The PDK used here is IHP SG13G2 with a modified .lib file: the timing, capacitance and power values were changed, while the .lef, .gds and wire RC files are unchanged. All results below are for the modified .lib, and differ from what the original PDK gives.

**src/rtl/axi_tester_pkg.sv**
```systemverilog
// Shared AXI4 encodings and the tester state machine encoding for the cosim
// memory-path burst tester.
package axi_tester_pkg;

    typedef enum logic [1:0] {
        BURST_FIXED = 2'b00,
        BURST_INCR  = 2'b01,
        BURST_WRAP  = 2'b10
    } burst_e;

    typedef enum logic [1:0] {
        RESP_OKAY   = 2'b00,
        RESP_EXOKAY = 2'b01,
        RESP_SLVERR = 2'b10,
        RESP_DECERR = 2'b11
    } resp_e;

    typedef enum logic [2:0] {
        ST_IDLE,
        ST_AW,
        ST_W,
        ST_B,
        ST_AR,
        ST_R,
        ST_DONE
    } state_e;

    // Bufferable + modifiable, unprivileged secure data access.
    localparam logic [3:0] AXI_CACHE_DEFAULT = 4'b0011;
    localparam logic [2:0] AXI_PROT_DEFAULT  = 3'b000;

endpackage

```
**src/rtl/axi_tester_if.sv**
```systemverilog
// AXI4 full channel bundle between the burst tester (master) and the RAM
// slave.
interface axi_tester_if #(
    parameter int DATA_WIDTH = 32,
    parameter int ADDR_WIDTH = 8,
    parameter int ID_WIDTH   = 8,
    parameter int STRB_WIDTH = DATA_WIDTH / 8
) ();

    logic [ID_WIDTH-1:0]   awid;
    logic [ADDR_WIDTH-1:0] awaddr;
    logic [7:0]            awlen;
    logic [2:0]            awsize;
    logic [1:0]            awburst;
    logic                  awlock;
    logic [3:0]            awcache;
    logic [2:0]            awprot;
    logic                  awvalid;
    logic                  awready;

    logic [DATA_WIDTH-1:0] wdata;
    logic [STRB_WIDTH-1:0] wstrb;
    logic                  wlast;
    logic                  wvalid;
    logic                  wready;

    logic [ID_WIDTH-1:0]   bid;
    logic [1:0]            bresp;
    logic                  bvalid;
    logic                  bready;

    logic [ID_WIDTH-1:0]   arid;
    logic [ADDR_WIDTH-1:0] araddr;
    logic [7:0]            arlen;
    logic [2:0]            arsize;
    logic [1:0]            arburst;
    logic                  arlock;
    logic [3:0]            arcache;
    logic [2:0]            arprot;
    logic                  arvalid;
    logic                  arready;

    logic [ID_WIDTH-1:0]   rid;
    logic [DATA_WIDTH-1:0] rdata;
    logic [1:0]            rresp;
    logic                  rlast;
    logic                  rvalid;
    logic                  rready;

    modport master (
        output awid, awaddr, awlen, awsize, awburst, awlock, awcache, awprot, awvalid,
        input  awready,
        output wdata, wstrb, wlast, wvalid,
        input  wready,
        input  bid, bresp, bvalid,
        output bready,
        output arid, araddr, arlen, arsize, arburst, arlock, arcache, arprot, arvalid,
        input  arready,
        input  rid, rdata, rresp, rlast, rvalid,
        output rready
    );

    modport slave (
        input  awid, awaddr, awlen, awsize, awburst, awlock, awcache, awprot, awvalid,
        output awready,
        input  wdata, wstrb, wlast, wvalid,
        output wready,
        output bid, bresp, bvalid,
        input  bready,
        input  arid, araddr, arlen, arsize, arburst, arlock, arcache, arprot, arvalid,
        output arready,
        output rid, rdata, rresp, rlast, rvalid,
        input  rready
    );

endinterface

```
**src/rtl/axi_tester_pattern.sv**
```systemverilog
// Counter pattern generator: loads a seed, then steps by one per advance.
// One instance feeds write data, another produces the expected read data.
module axi_tester_pattern #(
    parameter int DATA_WIDTH = 32
) (
    input  logic                  clk,
    input  logic                  rst_n,
    input  logic                  load_i,
    input  logic [DATA_WIDTH-1:0] seed_i,
    input  logic                  advance_i,
    output logic [DATA_WIDTH-1:0] value_o
);

    logic [DATA_WIDTH-1:0] value_q;

    always_ff @(posedge clk) begin
        if (!rst_n) begin
            value_q <= '0;
        end else if (load_i) begin
            value_q <= seed_i;
        end else if (advance_i) begin
            value_q <= value_q + DATA_WIDTH'(1);
        end
    end

    assign value_o = value_q;

endmodule

```
**src/rtl/axi_mem_tester.sv**
```systemverilog
// AXI4 burst traffic master: writes an incrementing pattern burst, reads the
// same region back, and reports pass/fail with a saturating error count.
module axi_mem_tester
    import axi_tester_pkg::*;
#(
    parameter int                  DATA_WIDTH = 32,
    parameter int                  ADDR_WIDTH = 8,
    parameter int                  STRB_WIDTH = DATA_WIDTH / 8,
    parameter int                  ID_WIDTH   = 8,
    parameter logic [ID_WIDTH-1:0] TX_ID      = 8'h5A
) (
    input  logic                  clk,
    input  logic                  rst_n,
    input  logic                  start,
    input  logic [ADDR_WIDTH-1:0] base_addr,
    input  logic [7:0]            burst_len,
    input  logic [DATA_WIDTH-1:0] seed,
    output logic                  busy,
    output logic                  done,
    output logic                  pass,
    output logic                  config_err,
    output logic [7:0]            err_count,
    axi_tester_if.master          m_axi
);

    localparam int SIZE_LOG = $clog2(STRB_WIDTH);
    localparam int CHK_W    = ADDR_WIDTH + SIZE_LOG + 10;

    function automatic logic [7:0] sat_inc(input logic [7:0] v);
        return (v == 8'hFF) ? v : v + 8'd1;
    endfunction

    state_e                state_q;
    logic [ADDR_WIDTH-1:0] addr_q;
    logic [7:0]            len_q;
    logic [7:0]            beat_q;
    logic [7:0]            err_q;
    logic                  busy_q, done_q, pass_q, cfg_q;
    logic                  awvalid_q, wvalid_q, wlast_q, bready_q, arvalid_q, rready_q;

    logic [ADDR_WIDTH-1:0] cmd_addr;
    logic [CHK_W-1:0]      cmd_end;
    logic                  cmd_ok, accept, w_hs, r_hs, b_bad, r_bad;
    logic [7:0]            err_r;
    logic [DATA_WIDTH-1:0] wr_val, rd_val;

    // Range check is done at a width that cannot overflow for any len/addr.
    assign cmd_addr = base_addr & ~ADDR_WIDTH'(STRB_WIDTH - 1);
    assign cmd_end  = CHK_W'(cmd_addr) + ((CHK_W'(burst_len) + CHK_W'(1)) << SIZE_LOG);
    assign cmd_ok   = (cmd_end <= (CHK_W'(1) << ADDR_WIDTH));

    assign accept = (state_q == ST_IDLE) && start && cmd_ok;
    assign w_hs   = (state_q == ST_W) && wvalid_q && m_axi.wready;
    assign r_hs   = (state_q == ST_R) && rready_q && m_axi.rvalid;

    assign b_bad = (m_axi.bresp != RESP_OKAY) || (m_axi.bid != TX_ID);
    assign r_bad = (m_axi.rdata != rd_val) || (m_axi.rresp != RESP_OKAY) ||
                   (m_axi.rid != TX_ID) || (m_axi.rlast != (beat_q == len_q));
    assign err_r = r_bad ? sat_inc(err_q) : err_q;

    axi_tester_pattern #(.DATA_WIDTH(DATA_WIDTH)) u_wr_pat (
        .clk       (clk),
        .rst_n     (rst_n),
        .load_i    (accept),
        .seed_i    (seed),
        .advance_i (w_hs),
        .value_o   (wr_val)
    );

    axi_tester_pattern #(.DATA_WIDTH(DATA_WIDTH)) u_rd_pat (
        .clk       (clk),
        .rst_n     (rst_n),
        .load_i    (accept),
        .seed_i    (seed),
        .advance_i (r_hs),
        .value_o   (rd_val)
    );

    always_ff @(posedge clk) begin
        if (!rst_n) begin
            state_q   <= ST_IDLE;
            addr_q    <= '0;
            len_q     <= '0;
            beat_q    <= '0;
            err_q     <= '0;
            busy_q    <= 1'b0;
            done_q    <= 1'b0;
            pass_q    <= 1'b0;
            cfg_q     <= 1'b0;
            awvalid_q <= 1'b0;
            wvalid_q  <= 1'b0;
            wlast_q   <= 1'b0;
            bready_q  <= 1'b0;
            arvalid_q <= 1'b0;
            rready_q  <= 1'b0;
        end else begin
            case (state_q)
                ST_IDLE: begin
                    if (start) begin
                        err_q  <= '0;
                        pass_q <= 1'b0;
                        if (cmd_ok) begin
                            addr_q    <= cmd_addr;
                            len_q     <= burst_len;
                            beat_q    <= '0;
                            cfg_q     <= 1'b0;
                            busy_q    <= 1'b1;
                            awvalid_q <= 1'b1;
                            state_q   <= ST_AW;
                        end else begin
                            cfg_q   <= 1'b1;
                            done_q  <= 1'b1;
                            state_q <= ST_DONE;
                        end
                    end
                end
                ST_AW: begin
                    if (m_axi.awready) begin
                        awvalid_q <= 1'b0;
                        wvalid_q  <= 1'b1;
                        wlast_q   <= (len_q == 8'd0);
                        state_q   <= ST_W;
                    end
                end
                ST_W: begin
                    if (m_axi.wready) begin
                        if (beat_q == len_q) begin
                            wvalid_q <= 1'b0;
                            wlast_q  <= 1'b0;
                            bready_q <= 1'b1;
                            beat_q   <= '0;
                            state_q  <= ST_B;
                        end else begin
                            beat_q  <= beat_q + 8'd1;
                            wlast_q <= ((beat_q + 8'd1) == len_q);
                        end
                    end
                end
                ST_B: begin
                    if (m_axi.bvalid) begin
                        if (b_bad) begin
                            err_q <= sat_inc(err_q);
                        end
                        bready_q  <= 1'b0;
                        arvalid_q <= 1'b1;
                        state_q   <= ST_AR;
                    end
                end
                ST_AR: begin
                    if (m_axi.arready) begin
                        arvalid_q <= 1'b0;
                        rready_q  <= 1'b1;
                        state_q   <= ST_R;
                    end
                end
                ST_R: begin
                    // The beat count, not rlast, ends the read burst.
                    if (m_axi.rvalid) begin
                        err_q <= err_r;
                        if (beat_q == len_q) begin
                            rready_q <= 1'b0;
                            busy_q   <= 1'b0;
                            done_q   <= 1'b1;
                            pass_q   <= (err_r == 8'd0);
                            state_q  <= ST_DONE;
                        end else begin
                            beat_q <= beat_q + 8'd1;
                        end
                    end
                end
                ST_DONE: begin
                    done_q  <= 1'b0;
                    state_q <= ST_IDLE;
                end
                default: begin
                    state_q <= ST_IDLE;
                end
            endcase
        end
    end

    assign busy       = busy_q;
    assign done       = done_q;
    assign pass       = pass_q;
    assign config_err = cfg_q;
    assign err_count  = err_q;

    assign m_axi.awid    = TX_ID;
    assign m_axi.awaddr  = addr_q;
    assign m_axi.awlen   = len_q;
    assign m_axi.awsize  = 3'(SIZE_LOG);
    assign m_axi.awburst = BURST_INCR;
    assign m_axi.awlock  = 1'b0;
    assign m_axi.awcache = AXI_CACHE_DEFAULT;
    assign m_axi.awprot  = AXI_PROT_DEFAULT;
    assign m_axi.awvalid = awvalid_q;

    assign m_axi.wdata  = wr_val;
    assign m_axi.wstrb  = '1;
    assign m_axi.wlast  = wlast_q;
    assign m_axi.wvalid = wvalid_q;

    assign m_axi.bready = bready_q;

    assign m_axi.arid    = TX_ID;
    assign m_axi.araddr  = addr_q;
    assign m_axi.arlen   = len_q;
    assign m_axi.arsize  = 3'(SIZE_LOG);
    assign m_axi.arburst = BURST_INCR;
    assign m_axi.arlock  = 1'b0;
    assign m_axi.arcache = AXI_CACHE_DEFAULT;
    assign m_axi.arprot  = AXI_PROT_DEFAULT;
    assign m_axi.arvalid = arvalid_q;

    assign m_axi.rready = rready_q;

endmodule

```
**src/flat_wrapper.sv**
```systemverilog
// flat-port wrapper written by rule: the top's interface ports become plain ports
module axi_mem_tester_flat import axi_tester_pkg::*;
#(
    parameter int                  DATA_WIDTH = 32,
    parameter int                  ADDR_WIDTH = 8,
    parameter int                  STRB_WIDTH = DATA_WIDTH / 8,
    parameter int                  ID_WIDTH   = 8,
    parameter logic [ID_WIDTH-1:0] TX_ID      = 8'h5A
)
  (clk, rst_n, start, base_addr, burst_len, seed, busy, done, pass, config_err, err_count, m_axi_awid, m_axi_awaddr, m_axi_awlen, m_axi_awsize, m_axi_awburst, m_axi_awlock, m_axi_awcache, m_axi_awprot, m_axi_awvalid, m_axi_awready, m_axi_wdata, m_axi_wstrb, m_axi_wlast, m_axi_wvalid, m_axi_wready, m_axi_bid, m_axi_bresp, m_axi_bvalid, m_axi_bready, m_axi_arid, m_axi_araddr, m_axi_arlen, m_axi_arsize, m_axi_arburst, m_axi_arlock, m_axi_arcache, m_axi_arprot, m_axi_arvalid, m_axi_arready, m_axi_rid, m_axi_rdata, m_axi_rresp, m_axi_rlast, m_axi_rvalid, m_axi_rready);
  axi_tester_if #(.DATA_WIDTH(DATA_WIDTH), .ADDR_WIDTH(ADDR_WIDTH), .ID_WIDTH(ID_WIDTH), .STRB_WIDTH(STRB_WIDTH)) m_axi_i ();
  input  logic clk;
  input  logic rst_n;
  input  logic start;
  input  logic [ADDR_WIDTH-1:0] base_addr;
  input  logic [7:0] burst_len;
  input  logic [DATA_WIDTH-1:0] seed;
  output logic busy;
  output logic done;
  output logic pass;
  output logic config_err;
  output logic [7:0] err_count;
  output wire logic [$bits(m_axi_i.awid)-1:0] m_axi_awid;
  output wire logic [$bits(m_axi_i.awaddr)-1:0] m_axi_awaddr;
  output wire logic [$bits(m_axi_i.awlen)-1:0] m_axi_awlen;
  output wire logic [$bits(m_axi_i.awsize)-1:0] m_axi_awsize;
  output wire logic [$bits(m_axi_i.awburst)-1:0] m_axi_awburst;
  output wire logic [$bits(m_axi_i.awlock)-1:0] m_axi_awlock;
  output wire logic [$bits(m_axi_i.awcache)-1:0] m_axi_awcache;
  output wire logic [$bits(m_axi_i.awprot)-1:0] m_axi_awprot;
  output wire logic [$bits(m_axi_i.awvalid)-1:0] m_axi_awvalid;
  input wire logic [$bits(m_axi_i.awready)-1:0] m_axi_awready;
  output wire logic [$bits(m_axi_i.wdata)-1:0] m_axi_wdata;
  output wire logic [$bits(m_axi_i.wstrb)-1:0] m_axi_wstrb;
  output wire logic [$bits(m_axi_i.wlast)-1:0] m_axi_wlast;
  output wire logic [$bits(m_axi_i.wvalid)-1:0] m_axi_wvalid;
  input wire logic [$bits(m_axi_i.wready)-1:0] m_axi_wready;
  input wire logic [$bits(m_axi_i.bid)-1:0] m_axi_bid;
  input wire logic [$bits(m_axi_i.bresp)-1:0] m_axi_bresp;
  input wire logic [$bits(m_axi_i.bvalid)-1:0] m_axi_bvalid;
  output wire logic [$bits(m_axi_i.bready)-1:0] m_axi_bready;
  output wire logic [$bits(m_axi_i.arid)-1:0] m_axi_arid;
  output wire logic [$bits(m_axi_i.araddr)-1:0] m_axi_araddr;
  output wire logic [$bits(m_axi_i.arlen)-1:0] m_axi_arlen;
  output wire logic [$bits(m_axi_i.arsize)-1:0] m_axi_arsize;
  output wire logic [$bits(m_axi_i.arburst)-1:0] m_axi_arburst;
  output wire logic [$bits(m_axi_i.arlock)-1:0] m_axi_arlock;
  output wire logic [$bits(m_axi_i.arcache)-1:0] m_axi_arcache;
  output wire logic [$bits(m_axi_i.arprot)-1:0] m_axi_arprot;
  output wire logic [$bits(m_axi_i.arvalid)-1:0] m_axi_arvalid;
  input wire logic [$bits(m_axi_i.arready)-1:0] m_axi_arready;
  input wire logic [$bits(m_axi_i.rid)-1:0] m_axi_rid;
  input wire logic [$bits(m_axi_i.rdata)-1:0] m_axi_rdata;
  input wire logic [$bits(m_axi_i.rresp)-1:0] m_axi_rresp;
  input wire logic [$bits(m_axi_i.rlast)-1:0] m_axi_rlast;
  input wire logic [$bits(m_axi_i.rvalid)-1:0] m_axi_rvalid;
  output wire logic [$bits(m_axi_i.rready)-1:0] m_axi_rready;
  assign m_axi_awid = m_axi_i.awid;
  assign m_axi_awaddr = m_axi_i.awaddr;
  assign m_axi_awlen = m_axi_i.awlen;
  assign m_axi_awsize = m_axi_i.awsize;
  assign m_axi_awburst = m_axi_i.awburst;
  assign m_axi_awlock = m_axi_i.awlock;
  assign m_axi_awcache = m_axi_i.awcache;
  assign m_axi_awprot = m_axi_i.awprot;
  assign m_axi_awvalid = m_axi_i.awvalid;
  assign m_axi_i.awready = m_axi_awready;
  assign m_axi_wdata = m_axi_i.wdata;
  assign m_axi_wstrb = m_axi_i.wstrb;
  assign m_axi_wlast = m_axi_i.wlast;
  assign m_axi_wvalid = m_axi_i.wvalid;
  assign m_axi_i.wready = m_axi_wready;
  assign m_axi_i.bid = m_axi_bid;
  assign m_axi_i.bresp = m_axi_bresp;
  assign m_axi_i.bvalid = m_axi_bvalid;
  assign m_axi_bready = m_axi_i.bready;
  assign m_axi_arid = m_axi_i.arid;
  assign m_axi_araddr = m_axi_i.araddr;
  assign m_axi_arlen = m_axi_i.arlen;
  assign m_axi_arsize = m_axi_i.arsize;
  assign m_axi_arburst = m_axi_i.arburst;
  assign m_axi_arlock = m_axi_i.arlock;
  assign m_axi_arcache = m_axi_i.arcache;
  assign m_axi_arprot = m_axi_i.arprot;
  assign m_axi_arvalid = m_axi_i.arvalid;
  assign m_axi_i.arready = m_axi_arready;
  assign m_axi_i.rid = m_axi_rid;
  assign m_axi_i.rdata = m_axi_rdata;
  assign m_axi_i.rresp = m_axi_rresp;
  assign m_axi_i.rlast = m_axi_rlast;
  assign m_axi_i.rvalid = m_axi_rvalid;
  assign m_axi_rready = m_axi_i.rready;
  axi_mem_tester #(.DATA_WIDTH(DATA_WIDTH), .ADDR_WIDTH(ADDR_WIDTH), .STRB_WIDTH(STRB_WIDTH), .ID_WIDTH(ID_WIDTH), .TX_ID(TX_ID)) u_core (.clk(clk), .rst_n(rst_n), .start(start), .base_addr(base_addr), .burst_len(burst_len), .seed(seed), .busy(busy), .done(done), .pass(pass), .config_err(config_err), .err_count(err_count), .m_axi(m_axi_i));
endmodule
```
**config.mk**
```make
export PLATFORM = ihp-sg13g2
export DESIGN_NAME = axi_mem_tester_flat
export DESIGN_NICKNAME = d
export VERILOG_FILES = /design/src/rtl/axi_tester_pkg.sv /design/src/rtl/axi_tester_if.sv /design/src/rtl/axi_tester_pattern.sv /design/src/rtl/axi_mem_tester.sv /design/src/flat_wrapper.sv
export SDC_FILE = /design/constraint.sdc
export NUM_CORES = 1
export LEC_CHECK = 0
export ABC_AREA = 1
export BUFFER_PORTS_ARGS = -buffer_cell sg13g2_buf_2
export CAP_MARGIN = 20
export CELL_PAD_IN_SITES_DETAIL_PLACEMENT = 1
export CELL_PAD_IN_SITES_GLOBAL_PLACEMENT = 2
export CORE_ASPECT_RATIO = 1.75
export CORE_MARGIN = 24
export CORE_UTILIZATION = 32
export DETAILED_ROUTE_END_ITERATION = 10
export LIB_FILES = /design/modified/sg13g2_stdcell_typ_1p20V_25C.lib
export PLACE_DENSITY_LB_ADDON = 0.1
export SETUP_SLACK_MARGIN = 0.02
export SLEW_MARGIN = 20
export SYNTH_ARGS = -nofsm -noshare
export SYNTH_HDL_FRONTEND = slang
export SYNTH_HIERARCHICAL = 1
export SYNTH_SLANG_ARGS = --single-unit
```
**constraint.sdc**
```tcl
create_clock -name clk -period 4.1 [get_ports clk]
set_input_delay 0.82 -clock clk [delete_from_list [all_inputs] [get_ports clk]]
set_output_delay 0.82 -clock clk [all_outputs]
set_load 0.05 [all_outputs]
```
**ihp-sg13g2_excerpts/config.mk**
```make
# Some lines of ihp-sg13g2/config.mk
# The design's config.mk overrides what is set with ?=.
export DONT_USE_CELLS += \
sg13g2_lgcp_1 \
sg13g2_sighold \
sg13g2_slgcp_1 \
sg13g2_dfrbp_2
export CORE_MARGIN ?= 17.5
export PLACE_DENSITY ?= 0.65
export MIN_ROUTING_LAYER    ?= Metal2
export MAX_ROUTING_LAYER    ?= Metal5
```
**ihp-sg13g2_excerpts/tech.lef**
```lef
# Some lines of ihp-sg13g2/lef/sg13g2_tech.lef
LAYER Metal1
  TYPE ROUTING ;
  DIRECTION HORIZONTAL ;
  PITCH 0.42 ;
  WIDTH 0.16 ;
END Metal1
LAYER Metal2
  TYPE ROUTING ;
  DIRECTION VERTICAL ;
  PITCH 0.48 ;
  WIDTH 0.20 ;
END Metal2
LAYER Metal3
  TYPE ROUTING ;
  DIRECTION HORIZONTAL ;
  PITCH 0.42 ;
  WIDTH 0.20 ;
END Metal3
LAYER Metal4
  TYPE ROUTING ;
  DIRECTION VERTICAL ;
  PITCH 0.48 ;
  WIDTH 0.20 ;
END Metal4
LAYER Metal5
  TYPE ROUTING ;
  DIRECTION HORIZONTAL ;
  PITCH 0.42 ;
  WIDTH 0.20 ;
END Metal5
# Some lines of ihp-sg13g2/lef/sg13g2_stdcell.lef
SITE CoreSite
  CLASS CORE ;
  SIZE 0.48 BY 3.78 ;
END CoreSite
```
**ihp-sg13g2_excerpts/setRC.tcl**
```tcl
# Some lines of ihp-sg13g2/setRC.tcl
# kohm/um and pF/um, for estimates until the routed wires are extracted.
set_layer_rc -layer Metal2 -resistance 2.53519E-03 -capacitance 1.69121E-04
set_layer_rc -layer Metal3 -resistance 1.54329E-03 -capacitance 1.82832E-04
set_layer_rc -layer Metal4 -resistance 6.31424E-04 -capacitance 1.66454E-04
set_layer_rc -layer Metal5 -resistance 6.84051E-04 -capacitance 8.57431E-05
set_wire_rc -signal -resistance 2.07259E-03 -capacitance 1.73072E-04
set_wire_rc -clock -resistance 2.48603E-03 -capacitance 1.44812E-04
```
**ihp-sg13g2_excerpts/modified/cells.lib**
```liberty
/* modified .lib: these are not the original PDK's values */
/* An excerpt, not the whole library; the values are the modified ones that the flow read. Cells:
   for some kinds of gate, the type with the most instances after synthesis (run 1). It also covers
   part of the worst setup path after layout (run 1). Some of that path's arcs have their delay
   table, with only the index points near the path's slews and loads. The other tables are samples,
   cut to their first index points. Everything else is left out. */
/* /design/modified/sg13g2_stdcell_typ_1p20V_25C.lib (modified) */
library (sg13g2_stdcell_typ_1p20V_25C) {
  delay_model : table_lookup;
  capacitive_load_unit (1,pf);
  leakage_power_unit : "1pW";
  time_unit : "1ns";
  voltage_unit : "1V";
  input_threshold_pct_fall : 50;
  input_threshold_pct_rise : 50;
  nom_voltage : 1.2;
  output_threshold_pct_fall : 50;
  output_threshold_pct_rise : 50;
  slew_lower_threshold_pct_fall : 20;
  slew_lower_threshold_pct_rise : 20;
  slew_upper_threshold_pct_fall : 80;
  slew_upper_threshold_pct_rise : 80;
  power_lut_template (POWER_7x7ds1) {
    variable_1 : input_transition_time;
    variable_2 : total_output_net_capacitance;
  }
  lu_table_template (TIMING_DELAY_7x7ds1) {
    variable_1 : input_net_transition;
    variable_2 : total_output_net_capacitance;
  }
  power_lut_template (passive_POWER_7x1ds1) {
    variable_1 : input_transition_time;
  }
  cell (sg13g2_a21o_1) {
    area : 12.7008;
    cell_leakage_power : 101.309;
    pin (X) {
      direction : "output";
      function : "((A1*A2)+B1)";
      timing () {
        related_pin : "A1";
        timing_sense : positive_unate;
        timing_type : combinational;
        cell_rise (TIMING_DELAY_7x7ds1) {
          index_1 ("0.0186, 0.0966");
          index_2 ("0.001, 0.0234");
          values ( \
            "0.141345, 0.265055", \
            "0.204125, 0.328053" \
          );
        }
      }
    }
    pin (A1) {
      direction : "input";
      capacitance : 0.00250017;
      rise_capacitance : 0.00249318;
      fall_capacitance : 0.00250717;
    }
    pin (A2) {
      direction : "input";
      capacitance : 0.00258275;
      rise_capacitance : 0.00262328;
      fall_capacitance : 0.00254222;
    }
    pin (B1) {
      direction : "input";
      capacitance : 0.0024211;
      rise_capacitance : 0.00248028;
      fall_capacitance : 0.00236193;
    }
  }
  cell (sg13g2_and2_1) {
    area : 9.072;
    cell_leakage_power : 116.969;
    pin (X) {
      direction : "output";
      function : "(A*B)";
      timing () {
        related_pin : "A";
        timing_sense : positive_unate;
        timing_type : combinational;
        cell_rise (TIMING_DELAY_7x7ds1) {
          index_1 ("0.0186, 0.0966");
          index_2 ("0.001, 0.0234");
          values ( \
            "0.0828719, 0.168853", \
            "0.123109, 0.210306" \
          );
        }
      }
    }
    pin (A) {
      direction : "input";
      capacitance : 0.00231373;
      rise_capacitance : 0.00231538;
      fall_capacitance : 0.00231207;
    }
    pin (B) {
      direction : "input";
      capacitance : 0.00230787;
      rise_capacitance : 0.00235644;
      fall_capacitance : 0.00225929;
    }
  }
  cell (sg13g2_buf_1) {
    area : 7.2576;
    cell_leakage_power : 70.6029;
    pin (X) {
      direction : "output";
      function : "A";
      timing () {
        related_pin : "A";
        timing_sense : positive_unate;
        timing_type : combinational;
        cell_rise (TIMING_DELAY_7x7ds1) {
          index_1 ("0.0186, 0.0966");
          index_2 ("0.001, 0.0234, 0.039");
          values ( \
            "0.0631201, 0.14645, 0.201792", \
            "0.105377, 0.18952, 0.244951" \
          );
        }
      }
    }
    pin (A) {
      direction : "input";
      capacitance : 0.00242183;
      rise_capacitance : 0.00245322;
      fall_capacitance : 0.00239043;
    }
  }
  cell (sg13g2_dfrbpq_1) {
    area : 48.9888;
    cell_leakage_power : 413.518;
    pin (Q) {
      direction : "output";
      function : "IQ";
      timing () {
        related_pin : "CLK";
        timing_sense : non_unate;
        timing_type : rising_edge;
        cell_rise (TIMING_DELAY_7x7ds1) {
          index_1 ("0.0186, 0.0966, 0.174");
          index_2 ("0.001, 0.0234, 0.039");
          values ( \
            "0.215711, 0.305747, 0.365523", \
            "0.267559, 0.358389, 0.418325", \
            "0.302982, 0.393645, 0.453566" \
          );
        }
      }
    }
    pin (CLK) {
      direction : "input";
      capacitance : 0.00271429;
      rise_capacitance : 0.00290996;
      fall_capacitance : 0.002486;
      internal_power () {
        rise_power (passive_POWER_7x1ds1) {
          index_1 ("0.0186, 0.0966, 0.174");
          values ( \
            "0.0122619, 0.0118332, 0.0118625" \
          );
        }
      }
    }
    pin (D) {
      direction : "input";
      capacitance : 0.00139123;
      rise_capacitance : 0.00138134;
      fall_capacitance : 0.00140113;
    }
    pin (RESET_B) {
      direction : "input";
      capacitance : 0.00498493;
      rise_capacitance : 0.00499466;
      fall_capacitance : 0.00497681;
    }
    ff (IQ,IQN) {
      clear : "RESET_B'";
      clocked_on : "CLK";
      next_state : "D";
    }
  }
  cell (sg13g2_inv_1) {
    area : 5.4432;
    cell_leakage_power : 37.8019;
    pin (Y) {
      direction : "output";
      function : "!(A)";
      internal_power () {
        related_pin : "A";
        rise_power (POWER_7x7ds1) {
          index_1 ("0.0186, 0.0966");
          index_2 ("0.001, 0.0234, 0.039");
          values ( \
            "0.00176131, 0.00226493, 0.00225801", \
            "0.00176079, 0.00198459, 0.00207351" \
          );
        }
      }
    }
    pin (A) {
      direction : "input";
      capacitance : 0.00378503;
      rise_capacitance : 0.00385334;
      fall_capacitance : 0.00371674;
    }
  }
  cell (sg13g2_inv_2) {
    area : 7.2576;
    pin (Y) {
      direction : "output";
      function : "!(A)";
      timing () {
        related_pin : "A";
        timing_sense : negative_unate;
        timing_type : combinational;
        cell_rise (TIMING_DELAY_7x7ds1) {
          index_1 ("0.0186, 0.0966, 0.174, 0.3294");
          index_2 ("0.001, 0.0468, 0.078");
          values ( \
            "0.023604, 0.111279, 0.168365", \
            "0.0444358, 0.167265, 0.22664", \
            "0.054551, 0.211339, 0.277839", \
            "0.0666261, 0.279955, 0.363734" \
          );
        }
      }
    }
    pin (A) {
      direction : "input";
      capacitance : 0.00749084;
      rise_capacitance : 0.00762485;
      fall_capacitance : 0.00735682;
    }
  }
  cell (sg13g2_nand2_1) {
    area : 7.2576;
    cell_leakage_power : 90.9951;
    pin (Y) {
      direction : "output";
      function : "!(A*B)";
      internal_power () {
        related_pin : "B";
        rise_power (POWER_7x7ds1) {
          index_1 ("0.0186, 0.0966, 0.174");
          index_2 ("0.001, 0.0234");
          values ( \
            "0.00268541, 0.00288852", \
            "0.0024754, 0.00270112", \
            "0.00263556, 0.00261622" \
          );
        }
      }
    }
    pin (A) {
      direction : "input";
      capacitance : 0.00305909;
      rise_capacitance : 0.0031033;
      fall_capacitance : 0.00301487;
    }
    pin (B) {
      direction : "input";
      capacitance : 0.00315681;
      rise_capacitance : 0.00328179;
      fall_capacitance : 0.00303181;
    }
  }
  cell (sg13g2_nand2b_1) {
    area : 9.072;
    pin (Y) {
      direction : "output";
      function : "!(!A_N*B)";
      timing () {
        related_pin : "B";
        timing_sense : negative_unate;
        timing_type : combinational;
        cell_rise (TIMING_DELAY_7x7ds1) {
          index_1 ("0.0186, 0.0966, 0.174");
          index_2 ("0.001, 0.0234");
          values ( \
            "0.0238026, 0.0823434", \
            "0.0476287, 0.121783", \
            "0.0602176, 0.153316" \
          );
        }
      }
    }
    pin (A_N) {
      direction : "input";
      capacitance : 0.00237671;
      rise_capacitance : 0.00240843;
      fall_capacitance : 0.002345;
    }
    pin (B) {
      direction : "input";
      capacitance : 0.00320689;
      rise_capacitance : 0.00333233;
      fall_capacitance : 0.00308146;
    }
  }
  cell (sg13g2_nand3_1) {
    area : 9.072;
    pin (Y) {
      direction : "output";
      function : "!(A*B*C)";
      timing () {
        related_pin : "A";
        timing_sense : negative_unate;
        timing_type : combinational;
        cell_rise (TIMING_DELAY_7x7ds1) {
          index_1 ("0.0186, 0.0966");
          index_2 ("0.001, 0.0234");
          values ( \
            "0.0233129, 0.0813424", \
            "0.0448577, 0.120455" \
          );
        }
        cell_fall (TIMING_DELAY_7x7ds1) {
          index_1 ("0.0186, 0.0966, 0.174");
          index_2 ("0.001, 0.0234, 0.039");
          values ( \
            "0.0399759, 0.164021, 0.248708", \
            "0.0631727, 0.197544, 0.282713", \
            "0.0779262, 0.229619, 0.316474" \
          );
        }
      }
    }
    pin (A) {
      direction : "input";
      capacitance : 0.00305256;
      rise_capacitance : 0.00309068;
      fall_capacitance : 0.00301443;
    }
    pin (B) {
      direction : "input";
      capacitance : 0.00319006;
      rise_capacitance : 0.0033018;
      fall_capacitance : 0.00307831;
    }
    pin (C) {
      direction : "input";
      capacitance : 0.00315792;
      rise_capacitance : 0.00328627;
      fall_capacitance : 0.00302958;
    }
  }
  cell (sg13g2_nor2_1) {
    area : 7.2576;
    cell_leakage_power : 53.071;
    pin (Y) {
      direction : "output";
      function : "!(A+B)";
      timing () {
        related_pin : "A";
        timing_sense : negative_unate;
        timing_type : combinational;
        cell_rise (TIMING_DELAY_7x7ds1) {
          index_1 ("0.0186, 0.0966");
          index_2 ("0.001, 0.0234");
          values ( \
            "0.0721504, 0.297417", \
            "0.11285, 0.350949" \
          );
        }
      }
    }
    pin (A) {
      direction : "input";
      capacitance : 0.00343597;
      rise_capacitance : 0.00340376;
      fall_capacitance : 0.00346817;
    }
    pin (B) {
      direction : "input";
      capacitance : 0.00329854;
      rise_capacitance : 0.00338183;
      fall_capacitance : 0.00321523;
    }
  }
  cell (sg13g2_o21ai_1) {
    area : 9.072;
    cell_leakage_power : 74.7176;
    pin (Y) {
      direction : "output";
      function : "!((A1+A2)*B1)";
      timing () {
        related_pin : "A1";
        timing_sense : negative_unate;
        timing_type : combinational;
        cell_rise (TIMING_DELAY_7x7ds1) {
          index_1 ("0.0186, 0.0966");
          index_2 ("0.001, 0.0234");
          values ( \
            "0.0721888, 0.241517", \
            "0.102976, 0.276515" \
          );
        }
      }
    }
    pin (A1) {
      direction : "input";
      capacitance : 0.00441673;
      rise_capacitance : 0.00453808;
      fall_capacitance : 0.00429539;
    }
    pin (A2) {
      direction : "input";
      capacitance : 0.00437619;
      rise_capacitance : 0.00462108;
      fall_capacitance : 0.00413129;
    }
    pin (B1) {
      direction : "input";
      capacitance : 0.00420462;
      rise_capacitance : 0.0043225;
      fall_capacitance : 0.00408673;
    }
  }
  cell (sg13g2_tiehi) {
    area : 7.2576;
    cell_leakage_power : 65.034;
    pin (L_HI) {
      direction : "output";
      function : "1";
    }
  }
  cell (sg13g2_xnor2_1) {
    area : 14.5152;
    cell_leakage_power : 204.505;
    pin (Y) {
      direction : "output";
      function : "!(A^B)";
      timing () {
        related_pin : "A";
        timing_sense : non_unate;
        timing_type : combinational;
        cell_rise (TIMING_DELAY_7x7ds1) {
          index_1 ("0.0186, 0.0966, 0.174");
          index_2 ("0.001, 0.0234");
          values ( \
            "0.0620116, 0.212513", \
            "0.0934091, 0.249185", \
            "0.112914, 0.280858" \
          );
        }
      }
    }
    pin (A) {
      direction : "input";
      capacitance : 0.00730833;
      rise_capacitance : 0.00735147;
      fall_capacitance : 0.00726518;
    }
    pin (B) {
      direction : "input";
      capacitance : 0.0066148;
      rise_capacitance : 0.00664249;
      fall_capacitance : 0.00658711;
    }
  }
}
```
(results with the modified .lib)
# Word level (Yosys, flattened, before mapping)
# Index checks and enable logic that the tools add are counted.
[classes] add_sub_neg=6 n_lt_le_gt_ge=1 eq_ne=25 mux=60 reduce_logical=40
[ops] operator="two-way mux 32 bit" n=4
[ops] operator="two-way mux 8 bit" n=12
[ops] operator="adder 32 x 1 -> 32 bit (second input constant)" n=2
[ops] operator="one-hot mux 8 bit (3 select lines)" n=2
[ops] operator="!= test 32 bit" n=1
[ops] operator="two-way mux 3 bit" n=9
[ops] operator="two-way mux 1 bit" n=23
[ops] operator="adder 8 x 20 -> 20 bit" n=1
[ops] operator="less-or-equal comparator 20 x 9 -> 1 bit (second input constant)" n=1
[ops] operator="!= test 2 bit (second input constant)" n=10
[ops] operator="AND reduction 4 bit" n=5
[ops] operator="nonzero test 2 bit" n=10
[ops] operator="one-hot mux 3 bit (6 select lines)" n=1
[ops] operator="adder 8 x 1 -> 8 bit (second input constant)" n=2
[ops] operator="== test 8 bit" n=2
[ops] operator="logical NOT 8 bit" n=2
[ops] operator="!= test 8 x 7 -> 1 bit (second input constant)" n=2
[ops] operator="one-hot mux 1 bit (2 select lines)" n=8
[ops] operator="AND reduction 5 bit" n=3
[ops] operator="adder 8 x 1 -> 9 bit (second input constant)" n=1
[ops] operator="== test 3 bit (second input constant)" n=3
[ops] operator="AND reduction 3 bit" n=3
[ops] operator="nonzero test 3 bit" n=3
[ops] operator="== test 8 bit (second input constant)" n=1
[ops] operator="11 further kinds" n=21
[word_totals] regBits=107 in_bits=109

# Depth between registers and ports, before layout
# Gate-level depths: netlist (run 1).
[logic_depth] ltp_word=9 depth_mapped=29 ltp_nobuf=27

# Modules after synthesis
# Netlist (run 1), hierarchy kept.
[by_module_without_submodules] module="axi_mem_tester" n_inst=1 cells_per_inst=768 area_each_um2=7996.1 seq_area_each_um2=2106.5
[by_module_without_submodules] module="axi_tester_pattern (u_core.u_rd_pat)" n_inst=1 cells_per_inst=342 area_each_um2=3968.1 seq_area_each_um2=1567.6
[by_module_without_submodules] module="axi_tester_pattern (u_core.u_wr_pat)" n_inst=1 cells_per_inst=335 area_each_um2=3937.2 seq_area_each_um2=1567.6

# Worst setup path after synthesis (run 1)
# No wires, ideal clock.
[synth_path] kind="reg-to-reg" from="reg u_core.u_wr_pat.value_q[0], in the netlist u_core/u_wr_pat/value_o[0]" to="reg u_core.u_wr_pat.value_q[30], in the netlist u_core/u_wr_pat/value_o[30]" setup_time_ns=0.160 arrival_time_ns=3.004 required_ns=3.940 slack_ns=0.936 path_stages_with_launch=25 path_buffers=0 period_less_slack_ns=3.164 cell_sequence="dfrbpq_1 -> nand3_1 -> inv_2 -> nand4_1 -> inv_2 -> nand4_1 -> inv_2 -> nand4_1 -> inv_2 -> nand4_1 -> inv_2 -> nand4_1 -> inv_2 -> nand4_1 -> inv_2 -> nand4_1 -> inv_2 -> nand4_1 -> inv_2 -> nand3_1 -> nand2_1 -> nand3_1 -> nand2b_2 -> nand2_2 -> inv_1"
[synth_between] elab_chain_len=3
[synth_lines] element="from (decl)" line_no="axi_tester_pattern.sv:14" rtl="logic [DATA_WIDTH-1:0] value_q;"
[synth_lines] element="from (signal assigned)" line_no="axi_tester_pattern.sv:20" rtl="value_q <= seed_i;"
[synth_lines] element="from (signal assigned)" line_no="axi_tester_pattern.sv:22" rtl="value_q <= value_q + DATA_WIDTH'(1);"
[synth_lines] element="adder 32 x 1 -> 32 bit" line_no="axi_tester_pattern.sv:22"
[synth_lines] element="two-way mux 32 bit" line_no="axi_tester_pattern.sv:21" rtl="end else if (advance_i) begin"
[synth_lines] element="two-way mux 32 bit" line_no="axi_tester_pattern.sv:19" rtl="end else if (load_i) begin"
# No other way between the ends. The select of a mux whose other input is x is not followed.
# A chain may end at the register's enable or synchronous reset.

# Worst setup path after layout (run 1)
[layout_path] from="reg u_core.u_wr_pat.value_q[0], in the netlist u_core/u_wr_pat/value_o[0]" to="reg u_core.u_wr_pat.value_q[28], in the netlist u_core/u_wr_pat/value_o[28]"
# Same word-level chain as after synthesis.

# Use of the excerpt's cells after synthesis (run 1)
[synth_cells_by_type] lib_cell="inv_1" n=347 area_um2=1888.8
[synth_cells_by_type] lib_cell="nand2_1" n=299 area_um2=2170.0
[synth_cells_by_type] lib_cell="nand3_1" n=183 area_um2=1660.2
[synth_cells_by_type] lib_cell="o21ai_1" n=130 area_um2=1179.4
[synth_cells_by_type] lib_cell="dfrbpq_1" n=107 area_um2=5241.8
[synth_cells_by_type] lib_cell="nand2b_1" n=87 area_um2=789.3
[synth_cells_by_type] lib_cell="buf_1" n=87 area_um2=631.4
[synth_cells_by_type] lib_cell="xnor2_1" n=27 area_um2=391.9
[synth_cells_by_type] lib_cell="inv_2" n=22 area_um2=159.7
[synth_cells_by_type] lib_cell="a21o_1" n=11 area_um2=139.7
[synth_cells_by_type] lib_cell="nor2_1" n=10 area_um2=72.6
[synth_cells_by_type] lib_cell="tiehi" n=3 area_um2=21.8
[synth_cells_by_type] lib_cell="and2_1" n=2 area_um2=18.1
[synth_cells_by_type] lib_cell="types not in the excerpt (13)" n=130 area_um2=1536.8
[synth_cells_by_type] lib_cell="total" n=1445 area_um2=15901.4

# Worst setup path after layout (run 1), arc by arc
# With extracted wires. A load is pins plus wire; the timer also models wire resistance, so a delay can differ from the table's value at that load.
[layout_launch] kind="reg-to-reg" launch_clk_at_ns=0.3042
[layout_arcs] lib_cell="dfrbpq_1" pins="CLK -> Q" edges="rise -> rise" input_wire_delay_ns=0.0000 input_transition_ns=0.0361 output_load_pF=0.0261 cell_delay_ns=0.3276
[layout_arcs] lib_cell="nand3_1" pins="A -> Y" edges="rise -> fall" input_wire_delay_ns=0.0004 input_transition_ns=0.1540 output_load_pF=0.0159 cell_delay_ns=0.1717
[layout_arcs] lib_cell="inv_2" pins="A -> Y" edges="fall -> rise" input_wire_delay_ns=0.0003 input_transition_ns=0.1512 output_load_pF=0.0128 cell_delay_ns=0.0893
[layout_arcs] lib_cell="nand4_1" pins="A -> Y" edges="rise -> fall" input_wire_delay_ns=0.0001 input_transition_ns=0.0708 output_load_pF=0.0180 cell_delay_ns=0.1947
[layout_arcs] lib_cell="inv_2" pins="A -> Y" edges="fall -> rise" input_wire_delay_ns=0.0002 input_transition_ns=0.2105 output_load_pF=0.0124 cell_delay_ns=0.0996
[layout_arcs] lib_cell="nand4_1" pins="A -> Y" edges="rise -> fall" input_wire_delay_ns=0.0001 input_transition_ns=0.0808 output_load_pF=0.0147 cell_delay_ns=0.1739
[layout_arcs] lib_cell="inv_2" pins="A -> Y" edges="fall -> rise" input_wire_delay_ns=0.0002 input_transition_ns=0.1770 output_load_pF=0.0148 cell_delay_ns=0.1024
[layout_arcs] lib_cell="nand4_1" pins="A -> Y" edges="rise -> fall" input_wire_delay_ns=0.0002 input_transition_ns=0.0818 output_load_pF=0.0181 cell_delay_ns=0.1993
[layout_arcs] lib_cell="inv_2" pins="A -> Y" edges="fall -> rise" input_wire_delay_ns=0.0002 input_transition_ns=0.2114 output_load_pF=0.0144 cell_delay_ns=0.1074
[layout_arcs] lib_cell="nand4_1" pins="A -> Y" edges="rise -> fall" input_wire_delay_ns=0.0001 input_transition_ns=0.0872 output_load_pF=0.0186 cell_delay_ns=0.2049
[layout_arcs] lib_cell="inv_2" pins="A -> Y" edges="fall -> rise" input_wire_delay_ns=0.0005 input_transition_ns=0.2155 output_load_pF=0.0166 cell_delay_ns=0.1160
[layout_arcs] lib_cell="nand4_1" pins="A -> Y" edges="rise -> fall" input_wire_delay_ns=0.0003 input_transition_ns=0.0948 output_load_pF=0.0228 cell_delay_ns=0.2400
[layout_arcs] lib_cell="inv_2" pins="A -> Y" edges="fall -> rise" input_wire_delay_ns=0.0005 input_transition_ns=0.2537 output_load_pF=0.0120 cell_delay_ns=0.1055
[layout_arcs] lib_cell="nand4_1" pins="A -> Y" edges="rise -> fall" input_wire_delay_ns=0.0001 input_transition_ns=0.0875 output_load_pF=0.0188 cell_delay_ns=0.2068
[layout_arcs] lib_cell="inv_2" pins="A -> Y" edges="fall -> rise" input_wire_delay_ns=0.0002 input_transition_ns=0.2187 output_load_pF=0.0108 cell_delay_ns=0.0951
[layout_arcs] lib_cell="nand4_1" pins="A -> Y" edges="rise -> fall" input_wire_delay_ns=0.0001 input_transition_ns=0.0777 output_load_pF=0.0183 cell_delay_ns=0.1993
[layout_arcs] lib_cell="inv_2" pins="A -> Y" edges="fall -> rise" input_wire_delay_ns=0.0003 input_transition_ns=0.2095 output_load_pF=0.0127 cell_delay_ns=0.1006
[layout_arcs] lib_cell="nand4_1" pins="A -> Y" edges="rise -> fall" input_wire_delay_ns=0.0001 input_transition_ns=0.0815 output_load_pF=0.0173 cell_delay_ns=0.1934
[layout_arcs] lib_cell="inv_2" pins="A -> Y" edges="fall -> rise" input_wire_delay_ns=0.0002 input_transition_ns=0.2032 output_load_pF=0.0227 cell_delay_ns=0.1359
[layout_arcs] lib_cell="nand2_1" pins="A -> Y" edges="rise -> fall" input_wire_delay_ns=0.0002 input_transition_ns=0.1128 output_load_pF=0.0135 cell_delay_ns=0.1101
[layout_arcs] lib_cell="nand2b_1" pins="B -> Y" edges="fall -> rise" input_wire_delay_ns=0.0002 input_transition_ns=0.0909 output_load_pF=0.0039 cell_delay_ns=0.0554
[layout_arcs] lib_cell="nand3_1" pins="A -> Y" edges="rise -> fall" input_wire_delay_ns=0.0000 input_transition_ns=0.0401 output_load_pF=0.0064 cell_delay_ns=0.0767
[layout_arcs] lib_cell="nand3_1" pins="A -> Y" edges="fall -> rise" input_wire_delay_ns=0.0001 input_transition_ns=0.0751 output_load_pF=0.0043 cell_delay_ns=0.0494
[layout_arcs] lib_cell="nand2_1" pins="A -> Y" edges="rise -> fall" input_wire_delay_ns=0.0000 input_transition_ns=0.0406 output_load_pF=0.0045 cell_delay_ns=0.0474
[layout_arcs] lib_cell="inv_1" pins="A -> Y" edges="fall -> rise" input_wire_delay_ns=0.0000 input_transition_ns=0.0658 output_load_pF=0.0027 cell_delay_ns=0.0503
[layout_capture] arrival_time_ns=3.7616 required_ns=4.2444 slack_ns=0.4828

(results with the modified .lib)
==> flow_metrics.tcl, run 1 <==
set metrics [dict create \
    grt_start_max_net_pins 17 \
    num_vias 9243 \
    clock_skew_ns 0.00525 \
    holdPathStages 3 \
    gp_congestion 0.549 \
    critPathBufInv 10 \
    worstPathCellList "nand3_1 > inv_2 > nand4_1 > inv_2 > nand4_1 > inv_2 > nand4_1 > inv_2 > nand4_1 > inv_2 > nand4_1 > inv_2 > nand4_1 > inv_2 > nand4_1 > inv_2 > nand4_1 > inv_2 > nand2_1 > nand2b_1 > nand3_1 > nand3_1 > nand2_1 > inv_1" \
    antenna_found_initial 0 \
    grt_pass1_vias 9506 \
    finalCritPeriodShare_pct 88.2 \
    die_x_um 217 \
    clock.fmax_mhz 276 \
    remaining_drc_errors 0 \
    postRouteAntennaNets 0 \
    cts_tree "done" \
    cts_buffer_depth 2 \
    start_util_pct 32.4 \
    rrSetupSlack_ns 0.48 \
    cp.required_ns 4.24 \
    syn_area_per_cell_sq_um 11.0 \
    yosysWarnings 6 \
    num_rows 77 \
    synth_area_sq_um 15900 \
    finalSetupTns_ns 0 \
    syn_to_final_growth_pct 20.1 \
    synth_cell_type_count 26 \
    post_drt_wl_per_cell_um 26.3 \
    multi_input_area_sq_um 7730 \
    antennaDiodeCount 0 \
    drt_first_pass_iters 5 \
    p_leak_nw 1890 \
    failed_checks "fanout limit" \
    gr-total-overflow 0 \
    grt_first_pass_wirelength_um 68800 \
    portBuffers 184 \
    cp-start-kind "register" \
    worstMarginPinSlew_ns 0.799 \
    root_buffer "buf_16" \
    drv_slew 0 \
    hold_viol 0 \
    path_class "reg2reg" \
    preCtsSetupSlack_ns 0.304 \
    endpoint_kind "register" \
    slew_headroom_pct 68.1 \
    drv_fanout 1 \
    crit_cells 24 \
    cts_resized 0 \
    hpwl_um 39700 \
    synth_cells 1445 \
    crit_top_cell "inv_2" \
    hold_class "reg2reg" \
    clk_latency_ns 0.31 \
    clk_pin_slew_ns 0.04 \
    r2r_start "u_core/u_wr_pat/value_o[0]" \
    cts.sinks 107 \
    cpPeakStageDelay_ns 0.33 \
    synth_flop_cell "dfrbpq_1" \
    cellPowerDensity_nw_per_um2 227 \
    finalWirelength_um 46400 \
    die_y_um 343 \
    grt_usage_pct 8.32 \
    path_delay_family "simple AND/OR/NAND/NOR gates" \
    cpMaxStageDelayCell "dfrbpq_1" \
    fin_ws_ns 0.483 \
    htree_levels 4 \
    coreArea_sq_um 49000 \
    vdd_drop_max_mv 11.1 \
    worstPathArrival_ns 3.76 \
    dieArea_sq_um 74200 \
    final-instance-count-excl-fill 1765 \
    hold_buffers 0 \
    cp-startpoint "u_core/u_wr_pat/value_o[0]" \
    ys_ff_latch 107 \
    cts_inserted_buffers 17 \
    setup_viol 0 \
    drive_above_1_share_pct 14.2 \
    top_level_ports 237 \
    r2r-end "u_core/u_wr_pat/value_o[28]" \
    fin_crit_ns 3.62 \
    via_per_inst 5.24 \
    fillers 3945 \
    rsz0062_at_grt "no" \
    cp-endpoint "u_core/u_wr_pat/value_o[28]" \
    cp_max_fo 5 \
    ys_seq_area_share_pct 33.0 \
    tap-cell-count 0 \
    ff_latch_area_sq_um 5240 \
    drt_iter0_markers 540 \
    postCtsSetupBuffers 0 \
    dp_cells 1743 \
    outcome "finished with violations" \
    min-delay-start "u_core/m_axi.bready" \
    fin_nets 1871 \
    drv_cap 0 \
    rr_worst_depth 24 \
]
where the power goes:
part	internal [W]	switching [W]
clock	0.000630	0.000339
sequential	0.00182	0.000112
combinational	0.000542	0.000888
sequential cells by signal, summed over array words and instances, names as in the netlist:
name / count
u_core/u_rd_pat/value_o: 32
u_core/u_wr_pat/value_o: 32
u_core/beat_q: 8
u_core/err_count: 8
u_core/m_axi.arlen: 8
u_core/m_axi.araddr: 6
u_core/state_q: 3
u_core/busy: 1
u_core/config_err: 1
u_core/done: 1
u_core/m_axi.arvalid: 1
u_core/m_axi.awvalid: 1
u_core/m_axi.bready: 1
u_core/m_axi.rready: 1
u_core/m_axi.wlast: 1
u_core/m_axi.wvalid: 1
u_core/pass: 1
placed cells by master (no fill, tap or decap), drive strengths merged:
cell and instances:
nand3 183, xor2 7, nor4 3, nor2 10, and2 2, nand4 67
a21o 11, buf 267, o21ai 130, tiehi 127, nand3b 12, inv 370
xnor2 27, nand2 315, dfrbpq 107, nand2b 91, nor3 5, and3 1
tielo 30
worst reg2reg max path: cells and delay by family, from the launching register on:
kind                   cells  stage delay (ns)
AND/OR/NAND/NOR           14             2.13
buffers and inverters     10             1.02
flip-flops                 1             0.33
metrics by stage:
| stage | area [sq um] | hold WS [ns] | power [W] | utilization (%) |
|---|---|---|---|---|
| floorplan | 17000 | 0.481 | 0.00302 | - |
| global placement | 18300 | 0.426 | 0.00338 | 37.3 |
| detailed placement | 18300 | 0.432 | 0.00339 | 37.3 |
| CTS | 19100 | 0.446 | 0.00437 | 38.9 |
| global route | 19100 | 0.471 | 0.00457 | 38.9 |
| finish | 19100 | 0.440 | 0.00433 | 38.9 |
routing by layer:
| metal | part of all wire [%] | track usage [%] | vias up | routed length, um |
|---|---|---|---|---|
| Metal1 | - | - | 4977 | - |
| Metal2 | 59 | 23.3 | 4137 | 27300 |
| Metal3 | 39 | 11.2 | 129 | 18100 |
| Metal4 | 2.4 | 0.172 | 0 | 1110 |
| Metal5 | 0 | 0 | - | 0 |
layout make-up:
class                           instances  area share (%)
Multi-Input combinational cell        864            40.5
Sequential cell                       107            27.4
Timing Repair Buffer                  245            11.1
Inverter                              370            10.8
Tie cell                              157            5.97
Clock buffer                           22            4.27
synth_stat cells, types with 3 or more instances:
master	number	area, sq um
a21o_1	11	140
buf_1	87	631
buf_2	4	36.3
buf_4	4	58.1
buf_8	5	118
dfrbpq_1	107	5240
inv_1	347	1890
inv_2	22	160
nand2_1	299	2170
nand2_2	16	174
nand2b_1	87	789
nand2b_2	4	58.1
nand3_1	183	1660
nand3b_1	12	152
nand4_1	67	729
nor2_1	10	72.6
nor3_1	5	45.4
nor4_1	3	32.7
o21ai_1	130	1180
tiehi	3	21.8
xnor2_1	27	392
xor2_1	7	102
worst min-delay path by stage:
stage                           to  slack [ns]
2_1_floorplan     u_core/beat_q[1]        0.48
3_3_place_gp   u_core/m_axi.bready        0.43
3_5_place_dp   u_core/m_axi.bready        0.43
4_1_cts        u_core/m_axi.bready        0.45
5_1_grt        u_core/m_axi.bready        0.47
6_report       u_core/m_axi.bready        0.44
kinds of logic after synthesis:
group                  share of synthesized area [%]
buffers and inverters                           18.3
AO/OA/AOI/OAI                                   8.30
flip-flops                                      33.0
XOR/XNOR                                        3.10
other                                          0.183
AND/OR/NAND/NOR                                 37.2
No activity file was read; power rests on OpenSTA's default activity.
==> run 2, diff against run 1 <==
--- a/config.mk
+++ b/config.mk
@@ -13,6 +13,7 @@
 export CORE_ASPECT_RATIO = 1.75
 export CORE_MARGIN = 24
 export CORE_UTILIZATION = 32
+export CTS_BUF_LIST = sg13g2_buf_4 sg13g2_buf_8
 export DETAILED_ROUTE_END_ITERATION = 10
 export LIB_FILES = /design/modified/sg13g2_stdcell_typ_1p20V_25C.lib
 export PLACE_DENSITY_LB_ADDON = 0.1
@@ -22,3 +23,4 @@
 export SYNTH_HDL_FRONTEND = slang
 export SYNTH_HIERARCHICAL = 1
 export SYNTH_SLANG_ARGS = --single-unit
+export TNS_END_PERCENT = 10
(results with the modified .lib)
==> run 2 against run 1 <==
Net effect: the run still ends with fanout limit unresolved; sequential power barely moved; first-iteration DRC count grew 11%; fmax shrank 1.5%; via count down 0.19%; die area unchanged; final cell count stayed put; clock power fell by 38%; sequential share of layout area rose by 0.57 points; critical endpoint unchanged; flip-flop and latch count stayed put.
==> flow_metrics.tcl, run 2 (synthesis results as in run 1) <==
set metrics [dict create \
    p_switching_w 0.00130 \
    fin_nets 1871 \
    cp-endpoint "u_core/u_wr_pat/value_o[28]" \
    drv_slew 0 \
    postCtsSetupBuffers 0 \
    drive_above_1_share_pct 13.9 \
    cts_buffer_depth 2 \
    root_buffer "buf_8" \
    final-instance-count-excl-fill 1765 \
    grt_pass1_vias 9524 \
    r2r-end "u_core/u_wr_pat/value_o[28]" \
    cts_inserted_buffers 17 \
    antennaDiodeCount 0 \
    rr_worst_depth 24 \
    portBuffers 184 \
    metal4_length_um 1800 \
    num_vias 9225 \
    seqPwrFrac_pct 48.6 \
    cts_tree "done" \
    grt_first_pass_wirelength_um 68700 \
    gp_congestion 0.549 \
    hold_viol 0 \
    setup_viol 0 \
    rsz0062_at_grt "no" \
    vdd_drop_max_mv 8.15 \
    worstPathArrival_ns 3.85 \
    coreArea_sq_um 49000 \
    cp-startpoint "u_core/u_wr_pat/value_o[0]" \
    top_level_ports 237 \
    slew_headroom_pct 67.0 \
    clock_power_share_pct 15.2 \
    mostFrequentLayoutCells "352 x inv_1, 299 x nand2_1, 186 x buf_2, 183 x nand3_1, 130 x o21ai_1" \
    drt_iter0_markers 598 \
    htree_levels 4 \
    clk_latency_ns 0.34 \
    failed_checks "fanout limit" \
    grt_start_max_net_pins 17 \
    outcome "finished with violations" \
    fin_crit_ns 3.67 \
    cp-start-kind "register" \
    dieArea_sq_um 74200 \
    p_sw_share_pct 32.7 \
    die_y_um 343 \
    antenna_found_initial 0 \
    start_util_pct 32.4 \
    cellPowerDensity_nw_per_um2 212 \
    rrSetupSlack_ns 0.43 \
    post_drt_wl_per_cell_um 26.3 \
    path_class "reg2reg" \
    hold_class "reg2reg" \
    fin_hold_ws_ns 0.445 \
    p_leak_nw 1910 \
    mostFrequentLayoutCell "inv_1" \
    r2r_start "u_core/u_wr_pat/value_o[0]" \
    worstMarginPinSlew_ns 0.827 \
    endpoint_kind "register" \
    hpwl_um 39700 \
    finalSetupTns_ns 0 \
    hold_buffers 0 \
    dp_cells 1743 \
    finalCritPeriodShare_pct 89.6 \
    finalWirelength_um 46400 \
    num_rows 77 \
    p_int_w 0.00267 \
    cts.sinks 107 \
    remaining_drc_errors 0 \
    clock.fmax_mhz 272 \
    cp_max_fo 5 \
    drv_fanout 1 \
    dr_wl_metal3_um 18100 \
    clk_pin_slew_ns 0.05 \
    syn_to_final_growth_pct 17.7 \
    die_x_um 217 \
    wl_metal2_um 26500 \
    cp.required_ns 4.28 \
    clock_skew_ns 0.00460 \
    via_per_inst 5.23 \
    postRouteAntennaNets 0 \
    drv_cap 0 \
    tap-cell-count 0 \
    comb_power_share_pct 36.3 \
    drt_first_pass_iters 5 \
    grt_usage_pct 8.32 \
    cts_resized 0 \
    gr-total-overflow 0 \
]
[run 2: cell count changes in the layout (fill, tap and decap cells not counted)]
cell | previous run | this run
buf_16 | 17 | 0
buf_2 | 191 | 186
buf_8 | 0 | 17
inv_1 | 347 | 352
[run 2: cell type report]
| class | count | area [sq um] |
|---|---|---|
| Fill cell | 3973 | 30300 |
| Multi-Input combinational cell | 864 | 7730 |
| Sequential cell | 107 | 5240 |
| Timing Repair Buffer | 245 | 2120 |
| Inverter | 370 | 2060 |
| Tie cell | 157 | 1140 |
| Clock buffer | 17 | 401 |
| Clock inverter | 5 | 27.2 |
[run 2: per-stage QoR]
step / power, W / area, sq um / utilization (%) / setup WS, ns
after floorplan: 0.00302 / 17000 / - / 0.936
after global placement: 0.00338 / 18300 / 37.3 / 0.312
after detailed placement: 0.00339 / 18300 / 37.3 / 0.304
after CTS: 0.00400 / 18700 / 38.2 / 0.428
after global routing: 0.00419 / 18700 / 38.2 / 0.0311
final: 0.00396 / 18700 / 38.2 / 0.427
[run 2: per-layer routing]
metal	track usage (%)	vias up	share of wire, %
Metal1	-	4973	-
Metal5	0	-	0
Metal4	0.593	0	3.9
Metal3	11.4	164	39
Metal2	22.7	4088	57
[run 2: power groups by stage]
stage | clock, W | combinational, W | sequential [W]
after floorplan | 0 | 0.000953 | 0.00207
after global placement | 0 | 0.00143 | 0.00195
after detailed placement | 0 | 0.00144 | 0.00195
after CTS | 0.000630 | 0.00144 | 0.00193
after global routing | 0.000669 | 0.00158 | 0.00194
final | 0.000601 | 0.00144 | 0.00192
[run 2: critical path: stages (launching register included)]
cell	delay (ns)
dfrbpq_1	0.34
nand3_1	0.17
inv_2	0.09
nand4_1	0.20
inv_2	0.10
nand4_1	0.18
inv_2	0.10
nand4_1	0.20
inv_2	0.11
nand4_1	0.22
inv_2	0.12
nand4_1	0.24
inv_2	0.11
nand4_1	0.21
inv_2	0.10
nand4_1	0.21
inv_2	0.10
nand4_1	0.19
inv_2	0.14
nand2_1	0.11
nand2b_1	0.06
nand3_1	0.08
nand3_1	0.05
nand2_1	0.05
inv_1	0.05
[run 2: worst min path at each step]
stage | from | to | slack (ns) | cells past startpoint
floorplan | u_core/beat_q[1] | u_core/beat_q[1] | 0.48 | 4
finish | u_core/m_axi.bready | u_core/m_axi.bready | 0.44 | 3
global route | u_core/m_axi.bready | u_core/m_axi.bready | 0.48 | 3
detailed placement | u_core/m_axi.bready | u_core/m_axi.bready | 0.43 | 3
global placement | u_core/m_axi.bready | u_core/m_axi.bready | 0.43 | 3
CTS | u_core/m_axi.bready | u_core/m_axi.bready | 0.45 | 3
==> run 3, diff against run 2 <==
--- a/config.mk
+++ b/config.mk
@@ -8,15 +8,12 @@
 export ABC_AREA = 1
 export BUFFER_PORTS_ARGS = -buffer_cell sg13g2_buf_2
 export CAP_MARGIN = 20
-export CELL_PAD_IN_SITES_DETAIL_PLACEMENT = 1
-export CELL_PAD_IN_SITES_GLOBAL_PLACEMENT = 2
 export CORE_ASPECT_RATIO = 1.75
 export CORE_MARGIN = 24
-export CORE_UTILIZATION = 32
+export CORE_UTILIZATION = 38
 export CTS_BUF_LIST = sg13g2_buf_4 sg13g2_buf_8
 export DETAILED_ROUTE_END_ITERATION = 10
 export LIB_FILES = /design/modified/sg13g2_stdcell_typ_1p20V_25C.lib
-export PLACE_DENSITY_LB_ADDON = 0.1
 export SETUP_SLACK_MARGIN = 0.02
 export SLEW_MARGIN = 20
 export SYNTH_ARGS = -nofsm -noshare
(results with the modified .lib)
==> run 3 against run 2 <==
Net effect: register-to-register slack improved by 0.12 ns; sequential power hardly changed; largest cell class unchanged; final cell count is 0.34% lower; critical path type unchanged; first-iteration DRC count down 5.0%; clock power is essentially flat; global-route usage increased by 0.078 points; the flow still finishes with violations (fanout limit); utilization grew 7.5 points.
==> flow_metrics.tcl, run 3 (synthesis results as in run 1) <==
set metrics [dict create \
    outcome "finished with violations" \
    failed_checks "fanout limit" \
    drt_iter0_markers 568 \
    endpoint_kind "register" \
    hold_viol 0 \
    path_class "reg2reg" \
    htree_levels 4 \
    cp-start-kind "register" \
    cts_inserted_buffers 17 \
    grt_start_max_net_pins 17 \
    setup_viol 0 \
    grt_pass1_vias 8858 \
    mostFrequentLayoutCell "inv_1" \
    mostFrequentLayoutCells "352 x inv_1, 299 x nand2_1, 188 x buf_2, 183 x nand3_1, 130 x o21ai_1" \
    finalWirelength_um 41100 \
    drive_above_1_share_pct 14.1 \
    cpMaxStageDelayCell "dfrbpq_1" \
    top_level_ports 237 \
    fin_ws_ns 0.544 \
    postRouteAntennaNets 0 \
    hold_buffers 0 \
    drt_first_pass_iters 4 \
    clock.fmax_mhz 281 \
    num_rows 70 \
    antenna_found_initial 0 \
    worstMarginPinSlew_ns 0.490 \
    syn_to_final_growth_pct 17.4 \
    cellPowerDensity_nw_per_um2 210 \
    drv_slew 0 \
    cpPeakStageDelay_ns 0.33 \
    holdPathStages 3 \
    slew_headroom_pct 80.5 \
    antennaDiodeCount 0 \
    hpwl_um 35100 \
    finalSetupTns_ns 0 \
    fin_nets 1865 \
    grt_first_pass_wirelength_um 61500 \
    rsz0062_at_grt "no" \
    clk_pin_slew_ns 0.05 \
    num_vias 9238 \
    cts.sinks 107 \
    die_y_um 319 \
    cts_tree "done" \
    finalCritPeriodShare_pct 86.7 \
    cts_resized 0 \
    post_drt_wl_per_cell_um 23.4 \
    cp_max_fo 5 \
    portBuffers 184 \
    crit_top_cell "inv_2" \
    clock_skew_ns 0.00391 \
    gr-total-overflow 0 \
    dieArea_sq_um 64600 \
    worstPathCellList "nand3_1 > inv_2 > nand4_1 > inv_2 > nand4_1 > inv_2 > nand4_1 > inv_2 > nand4_1 > inv_2 > nand4_1 > inv_2 > nand4_1 > inv_2 > nand4_1 > inv_2 > nand4_1 > inv_2 > nand3_1 > nand2_1 > nand3_1 > nand2_1 > nand2_1 > inv_1" \
    drv_cap 0 \
    p_leak_nw 1540 \
    gp_congestion 0.570 \
    die_x_um 203 \
    hold_class "reg2reg" \
    cp.required_ns 4.26 \
    preCtsSetupSlack_ns 0.206 \
    worstPathArrival_ns 3.72 \
    drv_fanout 1 \
    remaining_drc_errors 0 \
    fin_crit_ns 3.56 \
    tap-cell-count 0 \
    grt_usage_pct 8.40 \
    cts_buffer_depth 2 \
    root_buffer "buf_8" \
    start_util_pct 38.9 \
    rr_worst_depth 24 \
    clk_latency_ns 0.33 \
    postCtsSetupBuffers 0 \
    coreArea_sq_um 40900 \
    vdd_drop_max_mv 5.15 \
    via_per_inst 5.25 \
]
==> run 3: critical path: cells and delay by family (launching register included) <==
family	cells	cell delay [ns]
and+or+nand+nor	14	2.05
buffers and inverters	10	0.98
DFF	1	0.33
==> run 3: stage by stage <==
stage | area, sq um | power [W] | cells | hold slack, ns | util [%]
2_1_floorplan | 17000 | 0.00302 | 1598 | 0.481 | -
6_report | 18700 | 0.00392 | 1759 | 0.437 | 45.7
5_1_grt | 18700 | 0.00413 | 1759 | 0.467 | 45.7
3_5_place_dp | 18200 | 0.00334 | 1737 | 0.424 | 44.6
4_1_cts | 18700 | 0.00394 | 1759 | 0.446 | 45.7
3_3_place_gp | 18200 | 0.00332 | 1737 | 0.425 | 44.6
==> run 3: final timing paths <==
path              slack [ns]                           to                        from
setup / recovery        0.54  u_core/u_wr_pat/value_o[31]  u_core/u_wr_pat/value_o[0]
hold / removal          0.44                  u_core/done                 u_core/done
setup reg to reg        0.54  u_core/u_wr_pat/value_o[31]  u_core/u_wr_pat/value_o[0]
hold reg to reg         0.44                  u_core/done                 u_core/done
==> run 3: per-layer routing <==
| metal | track usage [%] | wire, um | up-vias |
|---|---|---|---|
| Metal5 | 0 | 0 | - |
| Metal4 | 0.365 | 2090 | 0 |
| Metal3 | 11.7 | 16300 | 285 |
| Metal2 | 22.7 | 22700 | 3995 |
| Metal1 | - | - | 4958 |
==> run 3: final cells by class <==
type / instances / area, sq um
inverters: 370 / 2060
flip-flops and latches: 107 / 5240
tie cells: 157 / 1140
clock buffers: 17 / 401
repair buffers: 239 / 2080
clock inverters: 5 / 27.2
multi-input cells: 864 / 7730
fillers: 2688 / 22200
==> run 3: power by group <==
part | internal [W] | switching, W | total (W)
clock | 0.000311 | 0.000287 | 0.000599
combinational | 0.000541 | 0.000854 | 0.00139
sequential | 0.00181 | 0.000113 | 0.00193
